--- config.mk ---
export PLATFORM = ihp-sg13g2
export DESIGN_NAME = disp_scan_ctrl_flat
export DESIGN_NICKNAME = d
export VERILOG_FILES = /design/src/rtl/disp_scan_ctrl_pkg.sv /design/src/rtl/disp_scan_ctrl_if.sv /design/src/rtl/disp_scan_ctrl_prescaler.sv /design/src/rtl/disp_scan_ctrl.sv /design/src/flat_wrapper.sv
export SDC_FILE = /design/constraint.sdc
export NUM_CORES = 1
export LEC_CHECK = 0
export BUFFER_PORTS_ARGS = -buffer_cell sg13g2_buf_4
export CORE_MARGIN = 20
export CORE_UTILIZATION = 40
export CTS_CLUSTER_SIZE = 7
export DETAILED_ROUTE_END_ITERATION = 12
export GPL_ROUTABILITY_DRIVEN = 0
export GPL_TIMING_DRIVEN = 0
export PLACE_DENSITY_LB_ADDON = 0.25
export SETUP_SLACK_MARGIN = 0.15
export SLEW_MARGIN = 5
export SYNTH_ARGS = -nofsm -noshare
export SYNTH_HDL_FRONTEND = slang
export SYNTH_SLANG_ARGS = --single-unit
--- constraint.sdc ---
create_clock -name clk -period 2.1 [get_ports clk]
set_clock_uncertainty 0.2 [all_clocks]
set_input_delay 0.21 -clock clk [delete_from_list [all_inputs] [get_ports clk]]
set_output_delay 0.21 -clock clk [all_outputs]
set_load 0.01 [all_outputs]
--- src/rtl/disp_scan_ctrl_pkg.sv ---
// Shared constants and types for the seven-segment refresh controller.
package disp_scan_ctrl_pkg;

  localparam int unsigned NumDigits = 4;
  localparam int unsigned NibbleW   = 4;
  localparam int unsigned ScanW     = 2;
  localparam int unsigned HexsW     = NumDigits * NibbleW;

  typedef enum logic {
    StIdle = 1'b0,
    StPend = 1'b1
  } hs_state_e;

  typedef struct packed {
    logic [HexsW-1:0]     hexs;
    logic [NumDigits-1:0] point;
    logic [NumDigits-1:0] les;
  } disp_word_t;

endpackage

--- src/rtl/disp_scan_ctrl_if.sv ---
// Load handshake between the display content producer and the refresh controller.
interface disp_scan_ctrl_if;
  import disp_scan_ctrl_pkg::*;

  logic                 ld_valid;
  logic                 ld_ready;
  logic [HexsW-1:0]     ld_hexs;
  logic [NumDigits-1:0] ld_point;
  logic [NumDigits-1:0] ld_les;
  logic [NumDigits-1:0] ld_blink;

  modport master (
    output ld_valid, ld_hexs, ld_point, ld_les, ld_blink,
    input  ld_ready
  );

  modport slave (
    input  ld_valid, ld_hexs, ld_point, ld_les, ld_blink,
    output ld_ready
  );

endinterface

--- src/rtl/disp_scan_ctrl_prescaler.sv ---
// Free-running W-bit divider; tick_o pulses on the enabled cycle where the count wraps.
module disp_scan_ctrl_prescaler #(
  parameter int unsigned W = 17
) (
  input  logic clk,
  input  logic rst,
  input  logic en_i,
  output logic tick_o
);

  logic [W-1:0] cnt_q;

  always_ff @(posedge clk) begin
    if (rst) begin
      cnt_q <= '0;
    end else if (en_i) begin
      cnt_q <= cnt_q + W'(1);
    end
  end

  assign tick_o = en_i && (cnt_q == {W{1'b1}});

endmodule

--- src/rtl/disp_scan_ctrl.sv ---
// Seven-segment refresh controller: digit scan plus tear-free content commit at frame end.
// Optional DISP_BLINK_EN adds per-digit blinking driven by a frame-rate divider.
module disp_scan_ctrl
  import disp_scan_ctrl_pkg::*;
#(
  parameter int unsigned PRESC_W = 17,
  parameter int unsigned BLINK_W = 6
) (
  input  logic                 clk,
  input  logic                 rst,
  disp_scan_ctrl_if.slave      ld,
  output logic [HexsW-1:0]     Hexs,
  output logic [NumDigits-1:0] Point,
  output logic [NumDigits-1:0] Les,
  output logic [ScanW-1:0]     Scan
);

  logic       tick;
  logic       frame_end;
  hs_state_e  state_q;
  logic       ready_q;
  logic [ScanW-1:0] scan_q;
  disp_word_t shadow_q;
  disp_word_t word_q;

  disp_scan_ctrl_prescaler #(
    .W (PRESC_W)
  ) u_scan_presc (
    .clk    (clk),
    .rst    (rst),
    .en_i   (1'b1),
    .tick_o (tick)
  );

  assign frame_end = tick && (scan_q == ScanW'(NumDigits - 1));

  // Commit shares the edge where Scan wraps 3->0, so new contents start at digit 0.
  always_ff @(posedge clk) begin
    if (rst) begin
      state_q  <= StIdle;
      ready_q  <= 1'b1;
      scan_q   <= '0;
      shadow_q <= '0;
      word_q   <= '0;
    end else begin
      if (tick) begin
        scan_q <= scan_q + ScanW'(1);
      end
      unique case (state_q)
        StIdle: begin
          if (ld.ld_valid) begin
            shadow_q <= '{hexs: ld.ld_hexs, point: ld.ld_point, les: ld.ld_les};
            state_q  <= StPend;
            ready_q  <= 1'b0;
          end
        end
        StPend: begin
          if (frame_end) begin
            word_q  <= shadow_q;
            state_q <= StIdle;
            ready_q <= 1'b1;
          end
        end
        default: state_q <= StIdle;
      endcase
    end
  end

  assign ld.ld_ready = ready_q;
  assign Hexs        = word_q.hexs;
  assign Point       = word_q.point;
  assign Scan        = scan_q;

`ifdef DISP_BLINK_EN
  logic                 blink_tick;
  logic                 phase_q;
  logic [NumDigits-1:0] blink_sh_q;
  logic [NumDigits-1:0] blink_q;

  disp_scan_ctrl_prescaler #(
    .W (BLINK_W)
  ) u_blink_div (
    .clk    (clk),
    .rst    (rst),
    .en_i   (frame_end),
    .tick_o (blink_tick)
  );

  // Blink bits travel through the same shadow/commit path as the rest of the word.
  always_ff @(posedge clk) begin
    if (rst) begin
      phase_q    <= 1'b0;
      blink_sh_q <= '0;
      blink_q    <= '0;
    end else begin
      if (blink_tick) begin
        phase_q <= ~phase_q;
      end
      if (state_q == StIdle && ld.ld_valid) begin
        blink_sh_q <= ld.ld_blink;
      end
      if (state_q == StPend && frame_end) begin
        blink_q <= blink_sh_q;
      end
    end
  end

  assign Les = word_q.les | (blink_q & {NumDigits{phase_q}});
`else
  localparam int unsigned UnusedBlinkW = BLINK_W;
  logic [NumDigits-1:0] unused_blink;
  logic [31:0]          unused_blink_w;

  assign unused_blink   = ld.ld_blink;
  assign unused_blink_w = UnusedBlinkW;
  assign Les            = word_q.les;
`endif

endmodule

--- src/flat_wrapper.sv ---
// flat-port wrapper written by rule: the top's interface ports become plain ports
module disp_scan_ctrl_flat import disp_scan_ctrl_pkg::*;
#(
  parameter int unsigned PRESC_W = 17,
  parameter int unsigned BLINK_W = 6
)
  (clk, rst, Hexs, Point, Les, Scan, ld_ld_valid, ld_ld_hexs, ld_ld_point, ld_ld_les, ld_ld_blink, ld_ld_ready);
  disp_scan_ctrl_if ld_i ();
  input  logic clk;
  input  logic rst;
  output logic [HexsW-1:0] Hexs;
  output logic [NumDigits-1:0] Point;
  output logic [NumDigits-1:0] Les;
  output logic [ScanW-1:0] Scan;
  input wire logic [$bits(ld_i.ld_valid)-1:0] ld_ld_valid;
  input wire logic [$bits(ld_i.ld_hexs)-1:0] ld_ld_hexs;
  input wire logic [$bits(ld_i.ld_point)-1:0] ld_ld_point;
  input wire logic [$bits(ld_i.ld_les)-1:0] ld_ld_les;
  input wire logic [$bits(ld_i.ld_blink)-1:0] ld_ld_blink;
  output wire logic [$bits(ld_i.ld_ready)-1:0] ld_ld_ready;
  assign ld_i.ld_valid = ld_ld_valid;
  assign ld_i.ld_hexs = ld_ld_hexs;
  assign ld_i.ld_point = ld_ld_point;
  assign ld_i.ld_les = ld_ld_les;
  assign ld_i.ld_blink = ld_ld_blink;
  assign ld_ld_ready = ld_i.ld_ready;
  disp_scan_ctrl #(.PRESC_W(PRESC_W), .BLINK_W(BLINK_W)) u_core (.clk(clk), .rst(rst), .ld(ld_i), .Hexs(Hexs), .Point(Point), .Les(Les), .Scan(Scan));
endmodule
==> flow_summary.html, run 1 <==
<table>
<tr><th>Metric</th><th>Value</th></tr>
<tr><th colspan="2">Status</th></tr>
<tr><td>Violated checks</td><td>max-fanout violations</td></tr>
<tr><td>Status</td><td>complete, but fails checks</td></tr>
<tr><th colspan="2">STA</th></tr>
<tr><td>Slew at the pin closest to its max-slew limit</td><td>0.225 ns</td></tr>
<tr><td>Post-layout minimum cycle time</td><td>1.67 ns</td></tr>
<tr><td>Upper clock frequency limit</td><td>597 MHz</td></tr>
<tr><td>Worst slew margin relative to its limit</td><td>91.0%</td></tr>
<tr><td>Setup violations, final</td><td>0</td></tr>
<tr><td>Unrepaired setup endpoints after global routing</td><td>no</td></tr>
<tr><td>Number of max-fanout violations in the final report</td><td>1</td></tr>
<tr><td>Fraction of the cycle the final worst path needs</td><td>79.7%</td></tr>
<tr><td>Final-layout worst hold slack</td><td>0.0796 ns</td></tr>
<tr><td>Final hold violation count</td><td>0</td></tr>
<tr><td>Final setup TNS</td><td>0 ns</td></tr>
<tr><td>Total count of max-transition violations in the final report</td><td>0</td></tr>
<tr><th colspan="2">Die</th></tr>
<tr><td>Die Y-Extent</td><td>around 160 um</td></tr>
<tr><td>Inserted tap cell count</td><td>0</td></tr>
<tr><td>I/O Pins</td><td>58</td></tr>
<tr><td>Initial Utilization</td><td>between 40% and 50%</td></tr>
<tr><td>Die Footprint</td><td>25,800 um^2</td></tr>
<tr><td>Core area</td><td>14,100 um^2</td></tr>
<tr><td>Die outline width</td><td>160 um</td></tr>
<tr><td>Count of standard-cell rows</td><td>31</td></tr>
<tr><th colspan="2">Synth</th></tr>
<tr><td>Dominant combinational cell family by area after synthesis</td><td>simple AND/OR/NAND/NOR gates</td></tr>
<tr><td>Per-instance average area after synthesis</td><td>about 19 um^2</td></tr>
<tr><td>Flop and latch count out of synthesis</td><td>slightly below 70</td></tr>
<tr><td>Gate count after technology mapping</td><td>313</td></tr>
<tr><td>Commonest cells in the netlist</td><td>69 x sg13g2_dfrbpq_1, 54 x sg13g2_nand2_1, 51 x sg13g2_nor2b_1</td></tr>
<tr><td>Share of the yosys chip area belonging to registers</td><td>58.2%</td></tr>
<tr><td>Prevailing post-synth register cell</td><td>sg13g2_dfrbpq_1</td></tr>
<tr><td>Most common cell in the synthesized netlist</td><td>sg13g2_dfrbpq_1</td></tr>
<tr><td>Cells taking the most area after synthesis</td><td>sg13g2_dfrbpq_1 58%, sg13g2_mux2_1 8.4%, sg13g2_nor2b_1 8.0%</td></tr>
<tr><td>Post-synthesis instance area</td><td>5810 um^2</td></tr>
<tr><td>Share of cell area taken by muxes after synthesis</td><td>8.44%</td></tr>
<tr><td>Number of synthesis warnings</td><td>1</td></tr>
<tr><td>Area share of xor/xnor cells in the synthesized design</td><td>3.00%</td></tr>
<tr><td>Synthesized-area fraction occupied by ao, oa, aoi and oai cells</td><td>under 10%</td></tr>
<tr><td>Count of unique library cells instantiated by Yosys</td><td>26</td></tr>
<tr><td>Yosys top cell area share</td><td>58.2%</td></tr>
<tr><td>Largest area contributor in the synthesized netlist</td><td>sg13g2_dfrbpq_1</td></tr>
<tr><td>Simple-gate area share of the yosys netlist</td><td>between 20% and 30%</td></tr>
<tr><th colspan="2">Clock tree</th></tr>
<tr><td>H-tree depth</td><td>4</td></tr>
<tr><td>CTS root buffer</td><td>sg13g2_buf_4</td></tr>
<tr><td>Clock tree sinks</td><td>69</td></tr>
<tr><td>Clk Latency, worst-skew pair</td><td>0.33 ns</td></tr>
<tr><td>CTS max path bufs</td><td>2</td></tr>
<tr><td>Clock slew seen by the registers of the worst setup and hold paths</td><td>0.03 ns</td></tr>
<tr><td>Clock buffers created by TritonCTS</td><td>17</td></tr>
<tr><td># resized after CTS</td><td>0</td></tr>
<tr><td>CTS tree</td><td>built</td></tr>
<tr><th colspan="2">Finish</th></tr>
<tr><td>P&amp;R area growth vs syn</td><td>39.9%</td></tr>
<tr><td>Total number of nets in the final design</td><td>531</td></tr>
<tr><td>Number of diodes</td><td>0</td></tr>
<tr><td>Proportion of layout cells with a drive suffix above 1</td><td>14.5%</td></tr>
<tr><td>Final Instance Area</td><td>8120 um^2</td></tr>
<tr><td>Layout fillers</td><td>759</td></tr>
<tr><th colspan="2">Place</th></tr>
<tr><td>Port Buf Inserts</td><td>52</td></tr>
<tr><td>Instance area after placement</td><td>7170 um^2</td></tr>
<tr><td>Post-DP HPWL</td><td>7.88 mm</td></tr>
<tr><th colspan="2">Min path</th></tr>
<tr><td>Type of the worst min-delay path</td><td>in2reg</td></tr>
<tr><td>Startpoint of the worst hold path</td><td>rst</td></tr>
<tr><td>Hold Path Cell Cnt</td><td>4</td></tr>
<tr><th colspan="2">Drt</th></tr>
<tr><td>First-pass DRT Iterations</td><td>4</td></tr>
<tr><td>Wirelength per Cell</td><td>a little under 20 um</td></tr>
<tr><td>Initial DRC count</td><td>87</td></tr>
<tr><td>Via count</td><td>2,481</td></tr>
<tr><td>Total wire length</td><td>10.1 mm</td></tr>
<tr><td>Number of vias per cell</td><td>4.87</td></tr>
<tr><td>Final ANT Viol Nets</td><td>0</td></tr>
<tr><td>DRC violation count after routing</td><td>0</td></tr>
<tr><th colspan="2">Power and ir drop</th></tr>
<tr><td>Power dissipated by switching net loads</td><td>0.453 mW</td></tr>
<tr><td>Cell-internal power</td><td>2.49 mW</td></tr>
<tr><td>Sum of internal, switching and leakage power</td><td>2.94 mW</td></tr>
<tr><td>Max VDD drop</td><td>6.81 mV</td></tr>
<tr><td>Reported leakage power</td><td>~420 nW</td></tr>
<tr><td>Gate power share</td><td>5.3%</td></tr>
<tr><td>Power per Cell Area</td><td>around 360 nW/um^2</td></tr>
<tr><td>Net switching fraction of the power</td><td>15.4%</td></tr>
<tr><td>Sequential cell fraction of total power</td><td>62.1%</td></tr>
<tr><td>Clock network power share</td><td>approximately a third</td></tr>
<tr><th colspan="2">GRT</th></tr>
<tr><td>Largest net degree at the start of global routing</td><td>17</td></tr>
<tr><td>Total global-route track usage</td><td>5.84%</td></tr>
<tr><td>Vias in the first global route</td><td>roughly 2,700</td></tr>
<tr><td>Global-route wire length before repair</td><td>16.8 mm</td></tr>
<tr><td>Number of antenna violations at the first check in global routing</td><td>0</td></tr>
<tr><td>Overflow after GRT</td><td>0</td></tr>
<tr><th colspan="2">Setup path</th></tr>
<tr><td>Setup crit start kind</td><td>flip-flop</td></tr>
<tr><td>RR Startpoint</td><td>u_core.u_scan_presc.cnt_q[1]</td></tr>
<tr><td>Critical path data required time</td><td>approximately 2.1 ns</td></tr>
<tr><td>Arrival time worst endpoint</td><td>~1.7 ns</td></tr>
<tr><td>Sequence of cells on the critical path</td><td>nand4_1, buf_4, nor4_2, nand4_1, buf_4, buf_8, buf_1, mux2_1</td></tr>
<tr><td>Cell with the largest stage delay on the worst path</td><td>sg13g2_dfrbpq_1</td></tr>
<tr><td>Kind of end point of the critical path</td><td>flip-flop</td></tr>
<tr><td>Timing startpoint of the critical path</td><td>u_core.u_scan_presc.cnt_q[1]</td></tr>
<tr><td>Setup CP Type</td><td>reg2reg</td></tr>
<tr><td>R2r worst-path depth</td><td>8</td></tr>
<tr><td>Critical-path maximum fanout</td><td>8</td></tr>
<tr><td>Largest stage delay on the critical path</td><td>between 0.2 and 0.25 ns</td></tr>
<tr><th colspan="2">Job</th></tr>
<tr><td>Max capacitance violation total</td><td>0</td></tr>
</table>
[layout by cell type (no fill, tap or decap)]
cell	n
sg13g2_xor2_1	5
sg13g2_a21o_1	1
sg13g2_xnor2_1	7
sg13g2_buf_4	55
sg13g2_nor4_2	1
sg13g2_buf_8	18
sg13g2_mux2_1	27
sg13g2_inv_1	17
sg13g2_nor3_1	2
sg13g2_buf_1	34
sg13g2_nand2b_1	1
sg13g2_nor2_1	19
sg13g2_dlygate4sd3_1	29
sg13g2_nor4_1	1
sg13g2_nand2_1	54
sg13g2_nand4_1	4
sg13g2_nor2b_1	51
sg13g2_a21oi_1	27
sg13g2_or3_1	2
sg13g2_tiehi	69
sg13g2_and3_1	1
sg13g2_and4_1	1
sg13g2_o21ai_1	2
sg13g2_dfrbpq_1	69
sg13g2_nand3_1	9
sg13g2_or4_1	2
sg13g2_or2_1	1
[what timing repair did]
item	in CTS	in global routing
hold buffers	29	0
setup endpoints to repair	16	14
pin swaps	1	1
hold endpoints to repair	25	0
cloned	0	0
setup buffers	1	2
[registers in the layout, indices dropped and copies added, names as in the netlist]
register	count
u_core.Hexs	16
u_core.state_q	1
u_core.Les	4
u_core.shadow_q	24
u_core.ld.ld_ready	1
u_core.Scan	2
u_core.u_scan_presc.cnt_q	17
u_core.Point	4
[power by group through the flow]
stage | logic [mW] | registers (mW) | clock network (mW)
3_3_place_gp | 0.111 | 1.84 | 0
2_1_floorplan | 0.0675 | 1.84 | 0
5_1_grt | 0.174 | 1.83 | 1.04
4_1_cts | 0.155 | 1.83 | 0.985
3_5_place_dp | 0.121 | 1.84 | 0
6_report | 0.155 | 1.83 | 0.960
[metal layers]
metal	track usage, %	share of wire, %	wire length [um]
Metal4	0	0.41	42
Metal2	14.8	56	5700
Metal5	0	0	0
Metal3	9.20	43	4380
[metrics by stage]
stage                     util, %  setup slack (ns)  instances
after floorplan                 -             0.511        381
after global placement       50.2             0.295        433
after detailed placement     51.0            0.0666        449
after CTS                    57.6             0.255        507
after global routing         57.8             0.292        509
final                        57.8             0.426        509
[worst paths after layout]
| path | endpoint | slack [ns] |
|---|---|---|
| worst min register to register | u_core.shadow_q[22] | 0.09 |
| worst max-delay path | u_core.Hexs[3] | 0.43 |
| worst max register to register | u_core.Hexs[3] | 0.43 |
| worst min-delay path | u_core.Hexs[13] | 0.08 |
[logic make-up after synthesis]
family          after synthesis
simple gates                149
flops                        69
compound gates               30
mux                          27
buf+inv                      25
xor+xnor                     12
other cells                   1
[worst max-delay path: cells and delay by family (launching register included)]
kind | cells | cell delay (ns)
flops | 1 | 0.23
buf+inv | 4 | 0.53
simple gates | 3 | 0.42
mux | 1 | 0.17
[area by class of cell]
cell class              instances  area, um^2  area share, %
repair buffers                100        1370           16.9
clock inverters                11        59.9          0.737
tie cells                      69         501           6.16
flip-flops and latches         69        3380           41.6
inverters                       6        32.7          0.402
multi-input cells             218        2210           27.2
clock buffers                  17         392           4.82
plain buffers                  19         178           2.19
No activity file was read; power rests on OpenSTA's default activity.
==> run 2: changes to the inputs <==
clock period = 1.46 ns   (was 2.1 ns; I/O delays follow)
==> flow_summary.html, run 2 (synthesis gave the netlist of run 1 again) <==
<table>
<tr><th>Metric</th><th>Value</th></tr>
<tr><th colspan="2">Place</th></tr>
<tr><td>Worst slack at placement</td><td>-0.511 ns (-0.578 ns)</td></tr>
<tr><td>Port Buf Inserts</td><td>52 (unchanged)</td></tr>
<tr><td>Instance area after placement</td><td>7220 um^2 (+0.68%)</td></tr>
<tr><td>Post-DP HPWL</td><td>7.76 mm (-1.5%)</td></tr>
<tr><th colspan="2">Power and ir drop</th></tr>
<tr><td>Max VDD drop</td><td>6.89 mV (+1.2%)</td></tr>
<tr><td>Power per Cell Area</td><td>494 nW/um^2 (+36%)</td></tr>
<tr><td>Reported leakage power</td><td>407 nW (-3.6%)</td></tr>
<tr><th colspan="2">Finish</th></tr>
<tr><td>Max reg flops</td><td>24 (unchanged)</td></tr>
<tr><td>Total number of nets in the final design</td><td>554 (+4.3%)</td></tr>
<tr><td>Number of diodes</td><td>0 (unchanged)</td></tr>
<tr><td>Leading cell type in the layout, fill and taps excluded</td><td>sg13g2_tiehi</td></tr>
<tr><td>Layout fillers</td><td>691 (-9.0%)</td></tr>
<tr><td>Final Instance Area</td><td>8680 um^2 (+6.8%)</td></tr>
<tr><td>Proportion of layout cells with a drive suffix above 1</td><td>20.9% (+6.4 points)</td></tr>
<tr><td>Final core utilization</td><td>61.7% (+3.9 points)</td></tr>
<tr><td>P&amp;R area growth vs syn</td><td>49.5%</td></tr>
<tr><td>Biggest register</td><td>u_core.shadow_q</td></tr>
<tr><td>Most used cells in the layout excluding fill and tap cells</td><td>69 x sg13g2_tiehi, 62 x sg13g2_dfrbpq_1, 55 x sg13g2_buf_4</td></tr>
<tr><th colspan="2">Setup path</th></tr>
<tr><td>Kind of end point of the critical path</td><td>flip-flop</td></tr>
<tr><td>Setup CP Type</td><td>reg2reg</td></tr>
<tr><td>Critical-path maximum fanout</td><td>8 (unchanged)</td></tr>
<tr><td>R2r endpoint</td><td>u_core.Hexs[15]</td></tr>
<tr><td>Arrival time worst endpoint</td><td>1.51 ns (-0.18 ns)</td></tr>
<tr><td>Minimum setup slack among reg-to-reg paths</td><td>-0.04 ns (-0.46 ns)</td></tr>
<tr><td>Setup crit start kind</td><td>flip-flop</td></tr>
<tr><td>Critical path data required time</td><td>1.48 ns (-0.63 ns)</td></tr>
<tr><td>R2r worst-path depth</td><td>7 (-1)</td></tr>
<tr><td>RR Startpoint</td><td>u_core.u_scan_presc.cnt_q[8]</td></tr>
<tr><th colspan="2">Min path</th></tr>
<tr><td>Startpoint of the worst hold path</td><td>u_core.shadow_q[9]</td></tr>
<tr><td>Type of the worst min-delay path</td><td>reg2reg</td></tr>
<tr><td>Capture endpoint of the worst hold path</td><td>u_core.shadow_q[9]</td></tr>
<tr><td>Hold Path Cell Cnt</td><td>2 (-2)</td></tr>
<tr><th colspan="2">STA</th></tr>
<tr><td>Final setup TNS</td><td>-0.500 ns (-0.500 ns)</td></tr>
<tr><td>Final hold violation count</td><td>0 (unchanged)</td></tr>
<tr><td>Unrepaired setup endpoints after global routing</td><td>yes</td></tr>
<tr><td>Total count of max-transition violations in the final report</td><td>0 (unchanged)</td></tr>
<tr><td>Post-layout minimum cycle time</td><td>1.50 ns (-0.177 ns)</td></tr>
<tr><td>Final-layout worst hold slack</td><td>0.0961 ns (+0.0165 ns)</td></tr>
<tr><td>Number of max-fanout violations in the final report</td><td>1 (unchanged)</td></tr>
<tr><td>Worst path setup slack after routing</td><td>-0.0373 ns (-0.463 ns)</td></tr>
<tr><td>Slew at the pin closest to its max-slew limit</td><td>0.191 ns (-0.0334 ns)</td></tr>
<tr><td>Worst slew margin relative to its limit</td><td>92.4% (+1.3 points)</td></tr>
<tr><td>Fraction of the cycle the final worst path needs</td><td>103% (+23 points)</td></tr>
<tr><td>Setup violations, final</td><td>16 (+16)</td></tr>
<tr><td>Upper clock frequency limit</td><td>668 MHz (+12%)</td></tr>
<tr><th colspan="2">GRT</th></tr>
<tr><td>Total global-route track usage</td><td>5.99% (+0.15 points)</td></tr>
<tr><td>Number of antenna violations at the first check in global routing</td><td>0 (unchanged)</td></tr>
<tr><td>Vias in the first global route</td><td>2,756 (+2.8%)</td></tr>
<tr><td>Overflow after GRT</td><td>0 (unchanged)</td></tr>
<tr><td>Global-route wire length before repair</td><td>17.2 mm (+2.1%)</td></tr>
<tr><td>Largest net degree at the start of global routing</td><td>17 (unchanged)</td></tr>
<tr><th colspan="2">Status</th></tr>
<tr><td>Violated checks</td><td>max-fanout violations, negative setup slack</td></tr>
<tr><td>Status</td><td>complete, but fails checks</td></tr>
<tr><th colspan="2">Clock tree</th></tr>
<tr><td>Clock tree sinks</td><td>69 (unchanged)</td></tr>
<tr><td>CTS tree</td><td>built</td></tr>
<tr><td>H-tree depth</td><td>4 (unchanged)</td></tr>
<tr><td>CTS max path bufs</td><td>2 (unchanged)</td></tr>
<tr><td>Clk Latency, worst-skew pair</td><td>0.33 ns (about the same)</td></tr>
<tr><td>CTS root buffer</td><td>sg13g2_buf_4</td></tr>
<tr><td>Clock slew seen by the registers of the worst setup and hold paths</td><td>0.03 ns (about the same)</td></tr>
<tr><td>Clock buffers created by TritonCTS</td><td>17 (unchanged)</td></tr>
<tr><th colspan="2">Die</th></tr>
<tr><td>Core area</td><td>14,100 um^2 (unchanged)</td></tr>
<tr><td>Inserted tap cell count</td><td>0 (unchanged)</td></tr>
<tr><td>Initial Utilization</td><td>41.3% (unchanged)</td></tr>
<tr><td>Die outline width</td><td>160 um (unchanged)</td></tr>
<tr><td>Count of standard-cell rows</td><td>31 (unchanged)</td></tr>
<tr><td>Die Y-Extent</td><td>160 um (unchanged)</td></tr>
<tr><td>I/O Pins</td><td>58 (unchanged)</td></tr>
<tr><td>Die Footprint</td><td>25,800 um^2 (unchanged)</td></tr>
<tr><th colspan="2">Drt</th></tr>
<tr><td>Initial DRC count</td><td>142 (+63%)</td></tr>
<tr><td>Total wire length</td><td>10.9 mm (+8.0%)</td></tr>
<tr><td>Number of vias per cell</td><td>4.86 (-0.37%)</td></tr>
<tr><td>Final ANT Viol Nets</td><td>0 (unchanged)</td></tr>
<tr><td>First-pass DRT Iterations</td><td>4 (unchanged)</td></tr>
<tr><td>DRC violation count after routing</td><td>0 (unchanged)</td></tr>
<tr><td>Wirelength per Cell</td><td>20.4 um (+2.6%)</td></tr>
<tr><td>Via count</td><td>2,603 (+4.9%)</td></tr>
<tr><th colspan="2">Job</th></tr>
<tr><td>Max capacitance violation total</td><td>0 (unchanged)</td></tr>
</table>
run 2: critical path: stages, from the launching register on:
cell and delay [ns]:
sg13g2_dfrbpq_1 0.21, sg13g2_nand3_1 0.14, sg13g2_nor4_2 0.22, sg13g2_nand4_1 0.18, sg13g2_buf_8 0.14, sg13g2_buf_16 0.08, sg13g2_buf_16 0.08, sg13g2_mux2_1 0.13
run 2: layout make-up:
cell class                 instances  area [um^2]  share of cell area, %
buffer                            19          236                   2.72
clock buffer                      21          421                   4.85
clock inverter                    11         59.9                  0.690
inverter                           6         34.5                  0.397
multi-input combinational        218         2260                   26.0
sequential                        69         3390                   39.1
tie                               69          501                   5.77
timing repair buffer             123         1780                   20.5
run 2: where the power goes:
part	switching, mW	internal, mW
clock	0.541	0.878
combinational	0.110	0.131
sequential	0.0141	2.61
run 2: metrics by stage:
| step | cells | power [mW] |
|---|---|---|
| 5_1_grt | 536 | 4.42 |
| 4_1_cts | 527 | 4.31 |
| 3_3_place_gp | 433 | 2.81 |
| 3_5_place_dp | 449 | 2.83 |
| 2_1_floorplan | 381 | 2.75 |
| 6_report | 536 | 4.29 |
run 2: what timing repair did:
| action | 4_1_cts | 5_1_grt |
|---|---|---|
| pin swaps | 9 | 12 |
| hold buffers | 31 | 0 |
| setup buffers | 15 | 9 |
| gates resized for setup | 20 | 31 |
| setup endpoints to repair | 36 | 65 |
| hold endpoints to repair | 28 | 0 |
run 2: worst max path at each step:
stage | from | endpoint | slack (ns) | depth (start not counted)
global route | u_core.u_scan_presc.cnt_q[8] | u_core.Hexs[15] | -0.12 | 7
detailed placement | u_core.u_scan_presc.cnt_q[1] | u_core.Point[1] | -0.51 | 7
floorplan | u_core.u_scan_presc.cnt_q[1] | u_core.Hexs[15] | -0.05 | 6
CTS | u_core.u_scan_presc.cnt_q[2] | u_core.Hexs[1] | -0.05 | 7
global placement | u_core.u_scan_presc.cnt_q[1] | u_core.Hexs[13] | -0.29 | 6
finish | u_core.u_scan_presc.cnt_q[8] | u_core.Hexs[15] | -0.04 | 7
run 2: per-layer routing:
| metal | routed length, um | share of wire (%) | up-vias | track usage [%] |
|---|---|---|---|---|
| Metal1 | - | - | 1448 | - |
| Metal2 | 6290 | 57 | 1138 | 15.6 |
| Metal3 | 4580 | 42 | 17 | 9.09 |
| Metal4 | 74 | 0.68 | 0 | 0 |
| Metal5 | 0 | 0 | - | 0 |
==> run 3: changes to the inputs <==
ABC_AREA = 1   (was default)
BUFFER_PORTS_ARGS = -buffer_cell sg13g2_buf_2   (was -buffer_cell sg13g2_buf_4)
CORE_MARGIN = 24   (was 20)
==> flow_summary.html, run 3 <==
<table>
<tr><th>Metric</th><th>Value</th></tr>
<tr><th colspan="2">Status</th></tr>
<tr><td>Status</td><td>complete, but fails checks</td></tr>
<tr><td>Violated checks</td><td>max-fanout violations, negative setup slack</td></tr>
<tr><th colspan="2">Drt</th></tr>
<tr><td>Final ANT Viol Nets</td><td>0 (unchanged)</td></tr>
<tr><td>Initial DRC count</td><td>196 (+38%)</td></tr>
<tr><td>Via count</td><td>2,791 (+7.2%)</td></tr>
<tr><td>First-pass DRT Iterations</td><td>4 (unchanged)</td></tr>
<tr><td>DRC violation count after routing</td><td>0 (unchanged)</td></tr>
<tr><td>Total wire length</td><td>11.9 mm (+8.5%)</td></tr>
<tr><td>Number of vias per cell</td><td>4.80 (-1.1%)</td></tr>
<tr><td>Wirelength per Cell</td><td>20.4 um (+0.11%)</td></tr>
<tr><th colspan="2">Clock tree</th></tr>
<tr><td>Clock tree sinks</td><td>69 (unchanged)</td></tr>
<tr><td>H-tree depth</td><td>4 (unchanged)</td></tr>
<tr><td>CTS root buffer</td><td>sg13g2_buf_4</td></tr>
<tr><td>CTS tree</td><td>built</td></tr>
<tr><td>CTS max path bufs</td><td>2 (unchanged)</td></tr>
<tr><td>Clock buffers created by TritonCTS</td><td>17 (unchanged)</td></tr>
<tr><td>Clock slew seen by the registers of the worst setup and hold paths</td><td>0.03 ns (about the same)</td></tr>
<tr><td>Clk Latency, worst-skew pair</td><td>0.33 ns (about the same)</td></tr>
<tr><th colspan="2">Finish</th></tr>
<tr><td>Biggest register</td><td>u_core.shadow_q</td></tr>
<tr><td>Most used cells in the layout excluding fill and tap cells</td><td>70 x sg13g2_buf_2, 69 x sg13g2_tiehi, 65 x sg13g2_dfrbpq_1</td></tr>
<tr><td>Number of diodes</td><td>0 (unchanged)</td></tr>
<tr><td>Leading cell type in the layout, fill and taps excluded</td><td>sg13g2_buf_2</td></tr>
<tr><td>P&amp;R area growth vs syn</td><td>51.9%</td></tr>
<tr><td>Total number of nets in the final design</td><td>603 (+8.8%)</td></tr>
<tr><td>Max reg flops</td><td>24 (unchanged)</td></tr>
<tr><td>Proportion of layout cells with a drive suffix above 1</td><td>24.1% (+3.2 points)</td></tr>
<tr><th colspan="2">Power and ir drop</th></tr>
<tr><td>Power dissipated by switching net loads</td><td>0.664 mW (about the same)</td></tr>
<tr><td>Sequential cell fraction of total power</td><td>62.1% (+0.8 points)</td></tr>
<tr><td>Power per Cell Area</td><td>495 nW/um^2 (+0.29%)</td></tr>
<tr><td>Gate power share</td><td>5.2% (-0.4 points)</td></tr>
<tr><td>Net switching fraction of the power</td><td>15.7% (+0.15 points)</td></tr>
<tr><td>Clock network power share</td><td>32.7% (-0.4 points)</td></tr>
<tr><td>Sum of internal, switching and leakage power</td><td>4.24 mW (-1.1%)</td></tr>
<tr><td>Reported leakage power</td><td>371 nW (-8.6%)</td></tr>
<tr><td>Max VDD drop</td><td>14.1 mV (+100%)</td></tr>
<tr><td>Cell-internal power</td><td>3.58 mW (-1.2%)</td></tr>
<tr><th colspan="2">Synth</th></tr>
<tr><td>Largest area contributor in the synthesized netlist</td><td>sg13g2_dfrbpq_1</td></tr>
<tr><td>Prevailing post-synth register cell</td><td>sg13g2_dfrbpq_1</td></tr>
<tr><td>Cells taking the most area after synthesis</td><td>sg13g2_dfrbpq_1 60%, sg13g2_nand3_1 4.3%, sg13g2_inv_1 4.1%</td></tr>
<tr><td>Gate count after technology mapping</td><td>339 (+8.3%)</td></tr>
<tr><td>Number of synthesis warnings</td><td>1 (unchanged)</td></tr>
<tr><td>Post-synthesis instance area</td><td>5640 um^2 (-2.9%)</td></tr>
<tr><td>Flop and latch count out of synthesis</td><td>69 (unchanged)</td></tr>
<tr><td>Commonest cells in the netlist</td><td>69 x sg13g2_dfrbpq_1, 42 x sg13g2_inv_1, 31 x sg13g2_nand2_1</td></tr>
<tr><td>Per-instance average area after synthesis</td><td>16.6 um^2 (-10%)</td></tr>
<tr><td>Most common cell in the synthesized netlist</td><td>sg13g2_dfrbpq_1</td></tr>
<tr><td>Count of unique library cells instantiated by Yosys</td><td>21 (-19%)</td></tr>
<tr><td>Yosys top cell area share</td><td>60.0% (+1.7 points)</td></tr>
<tr><td>Share of the yosys chip area belonging to registers</td><td>60.0% (+1.7 points)</td></tr>
<tr><th colspan="2">Die</th></tr>
<tr><td>Die Footprint</td><td>27,800 um^2 (+7.9%)</td></tr>
<tr><td>I/O Pins</td><td>58 (unchanged)</td></tr>
<tr><td>Die Y-Extent</td><td>167 um (+3.9%)</td></tr>
<tr><td>Die outline width</td><td>167 um (+3.9%)</td></tr>
<tr><td>Initial Utilization</td><td>41.9% (+0.64 points)</td></tr>
<tr><td>Inserted tap cell count</td><td>0 (unchanged)</td></tr>
<tr><td>Core area</td><td>13,400 um^2 (-4.4%)</td></tr>
<tr><td>Count of standard-cell rows</td><td>30 (-3.2%)</td></tr>
<tr><th colspan="2">STA</th></tr>
<tr><td>Slew at the pin closest to its max-slew limit</td><td>0.197 ns (+0.00601 ns)</td></tr>
<tr><td>Final hold violation count</td><td>0 (unchanged)</td></tr>
<tr><td>Post-layout minimum cycle time</td><td>2.25 ns (+0.757 ns)</td></tr>
<tr><td>Worst slew margin relative to its limit</td><td>92.1% (-0.24 points)</td></tr>
<tr><td>Worst path setup slack after routing</td><td>-0.794 ns (-0.757 ns)</td></tr>
<tr><td>Fraction of the cycle the final worst path needs</td><td>154% (+52 points)</td></tr>
<tr><td>Total count of max-transition violations in the final report</td><td>0 (unchanged)</td></tr>
<tr><td>Setup violations, final</td><td>37 (+21)</td></tr>
<tr><td>Upper clock frequency limit</td><td>444 MHz (-34%)</td></tr>
<tr><td>Number of max-fanout violations in the final report</td><td>1 (unchanged)</td></tr>
<tr><td>Final setup TNS</td><td>-18.60 ns (-18.10 ns)</td></tr>
<tr><td>Unrepaired setup endpoints after global routing</td><td>yes</td></tr>
<tr><th colspan="2">GRT</th></tr>
<tr><td>Largest net degree at the start of global routing</td><td>17 (unchanged)</td></tr>
<tr><td>Number of antenna violations at the first check in global routing</td><td>0 (unchanged)</td></tr>
<tr><td>Total global-route track usage</td><td>5.84% (-0.15 points)</td></tr>
<tr><td>Vias in the first global route</td><td>2,899 (+5.2%)</td></tr>
<tr><td>Overflow after GRT</td><td>0 (unchanged)</td></tr>
<tr><td>Global-route wire length before repair</td><td>18.4 mm (+7.1%)</td></tr>
<tr><th colspan="2">Place</th></tr>
<tr><td>Post-DP HPWL</td><td>8.22 mm (+6.0%)</td></tr>
<tr><td>Worst slack at placement</td><td>-1.11 ns (-0.598 ns)</td></tr>
<tr><td>Port Buf Inserts</td><td>53 (+1.9%)</td></tr>
<tr><th colspan="2">Min path</th></tr>
<tr><td>Type of the worst min-delay path</td><td>in2reg</td></tr>
<tr><td>Startpoint of the worst hold path</td><td>ld_ld_valid</td></tr>
<tr><td>Capture endpoint of the worst hold path</td><td>u_core.shadow_q[16]</td></tr>
<tr><td>Hold Path Cell Cnt</td><td>5 (+3)</td></tr>
<tr><th colspan="2">Setup path</th></tr>
<tr><td>Kind of end point of the critical path</td><td>flip-flop</td></tr>
<tr><td>R2r worst-path depth</td><td>27 (+20)</td></tr>
<tr><td>Setup crit start kind</td><td>flip-flop</td></tr>
<tr><td>Setup CP Type</td><td>reg2reg</td></tr>
<tr><td>Arrival time worst endpoint</td><td>2.26 ns (+0.75 ns)</td></tr>
<tr><td>Minimum setup slack among reg-to-reg paths</td><td>-0.79 ns (-0.76 ns)</td></tr>
<tr><td>Critical path data required time</td><td>1.47 ns (about the same)</td></tr>
<tr><td>RR Startpoint</td><td>u_core.u_scan_presc.cnt_q[2]</td></tr>
<tr><td>R2r endpoint</td><td>u_core.u_scan_presc.cnt_q[6]</td></tr>
<tr><td>Critical-path maximum fanout</td><td>2 (-6)</td></tr>
<tr><th colspan="2">Job</th></tr>
<tr><td>Max capacitance violation total</td><td>0 (unchanged)</td></tr>
</table>
## run 3: cell types whose count changed after synthesis, moves of 4 or more
| cell | change |
|---|---|
| sg13g2_inv_1 | +36 |
| sg13g2_mux2_1 | -27 |
| sg13g2_nand2_1 | -23 |
| sg13g2_nand2b_1 | +24 |
| sg13g2_nand3_1 | +18 |
| sg13g2_nor2_1 | +5 |
| sg13g2_nor2b_1 | -26 |
| sg13g2_nor3_1 | +14 |
| sg13g2_nor3_2 | +4 |
| sg13g2_o21ai_1 | +22 |
| sg13g2_xnor2_1 | -6 |
| sg13g2_xor2_1 | -4 |
## run 3: repair_timing
action	4_1_cts	5_1_grt
endpoints found under the hold margin	31	0
gates cloned	0	0
hold buffers	30	0
gates resized for setup	40	46
pin swaps	11	12
setup endpoints to repair	43	50
setup buffers	37	7
## run 3: cell families (layout without fill, tap and decap cells)
| logic type | Yosys count | after routing | share of synthesized area [%] |
|---|---|---|---|
| AO/OA/AOI/OAI | 49 | 49 | 7.89 |
| flip-flops | 69 | 69 | 60.0 |
| other | 1 | 69 | 0.129 |
| XOR/XNOR | 2 | 2 | 0.515 |
| buffers and inverters | 62 | 236 | 7.50 |
| AND/OR/NAND/NOR | 156 | 156 | 24.0 |
## run 3: critical path: stages (launching register included)
cell             delay [ns]
sg13g2_dfrbpq_1        0.19
sg13g2_inv_2           0.04
sg13g2_nor3_2          0.10
sg13g2_buf_1           0.09
sg13g2_buf_1           0.06
sg13g2_buf_1           0.06
sg13g2_buf_1           0.06
sg13g2_buf_1           0.06
sg13g2_buf_2           0.07
sg13g2_buf_2           0.07
sg13g2_buf_2           0.07
sg13g2_buf_2           0.07
sg13g2_buf_2           0.07
sg13g2_buf_1           0.06
sg13g2_buf_1           0.06
sg13g2_buf_1           0.07
sg13g2_buf_1           0.07
sg13g2_buf_1           0.06
sg13g2_buf_1           0.06
sg13g2_buf_1           0.08
sg13g2_buf_2           0.09
sg13g2_buf_8           0.07
sg13g2_nand2_2         0.04
sg13g2_inv_2           0.04
sg13g2_nand2_2         0.07
sg13g2_inv_4           0.05
sg13g2_nor2_2          0.03
sg13g2_nor3_2          0.06
## run 3: stage by stage
step | instance area [um^2] | util [%] | hold WS (ns) | instances
3_5_place_dp | 6770 | 50.3 | 0.0553 | 479
6_report | 8560 | 63.7 | 0.0229 | 581
3_3_place_gp | 6630 | 49.3 | 0.0558 | 460
4_1_cts | 8290 | 61.7 | 0.0112 | 574
2_1_floorplan | 6150 | - | 0.0470 | 407
5_1_grt | 8560 | 63.7 | 0.0253 | 581
## run 3: cell type report
cell class / count / area, um^2
buffer: 20 / 269
clock buffer: 17 / 392
clock inverter: 11 / 59.9
fill: 672 / 4880
inverter: 42 / 243
multi-input combinational: 207 / 1910
sequential: 69 / 3390
tie: 69 / 501
timing repair buffer: 146 / 1800
## run 3: power by group through the flow
stage,Combinational (mW),Sequential [mW],Clock [mW]
after floorplan,0.0948,2.66,0
after global placement,0.143,2.66,0
after detailed placement,0.156,2.66,0
after CTS,0.211,2.63,1.41
after global routing,0.249,2.63,1.50
final,0.221,2.63,1.39
## run 3: how the worst max path moves through the flow
stage | start | endpoint | slack [ns] | cells past startpoint
6_report | u_core.u_scan_presc.cnt_q[2] | u_core.u_scan_presc.cnt_q[6] | -0.79 | 27
5_1_grt | u_core.u_scan_presc.cnt_q[1] | u_core.u_scan_presc.cnt_q[6] | -0.94 | 27
4_1_cts | u_core.u_scan_presc.cnt_q[0] | u_core.Hexs[7] | -0.60 | 16
3_5_place_dp | u_core.u_scan_presc.cnt_q[1] | u_core.Hexs[7] | -1.11 | 15
2_1_floorplan | u_core.u_scan_presc.cnt_q[1] | u_core.Hexs[0] | -0.41 | 12
3_3_place_gp | u_core.u_scan_presc.cnt_q[0] | u_core.Hexs[6] | -0.71 | 12
## run 3: metal layers
layer   routed length, um  vias to the layer above  track usage (%)
Metal3               4590                       57             8.57
Metal5                  0                        -                0
Metal4                339                        0           0.0795
Metal1                  -                     1544                -
Metal2               6940                     1190             15.5
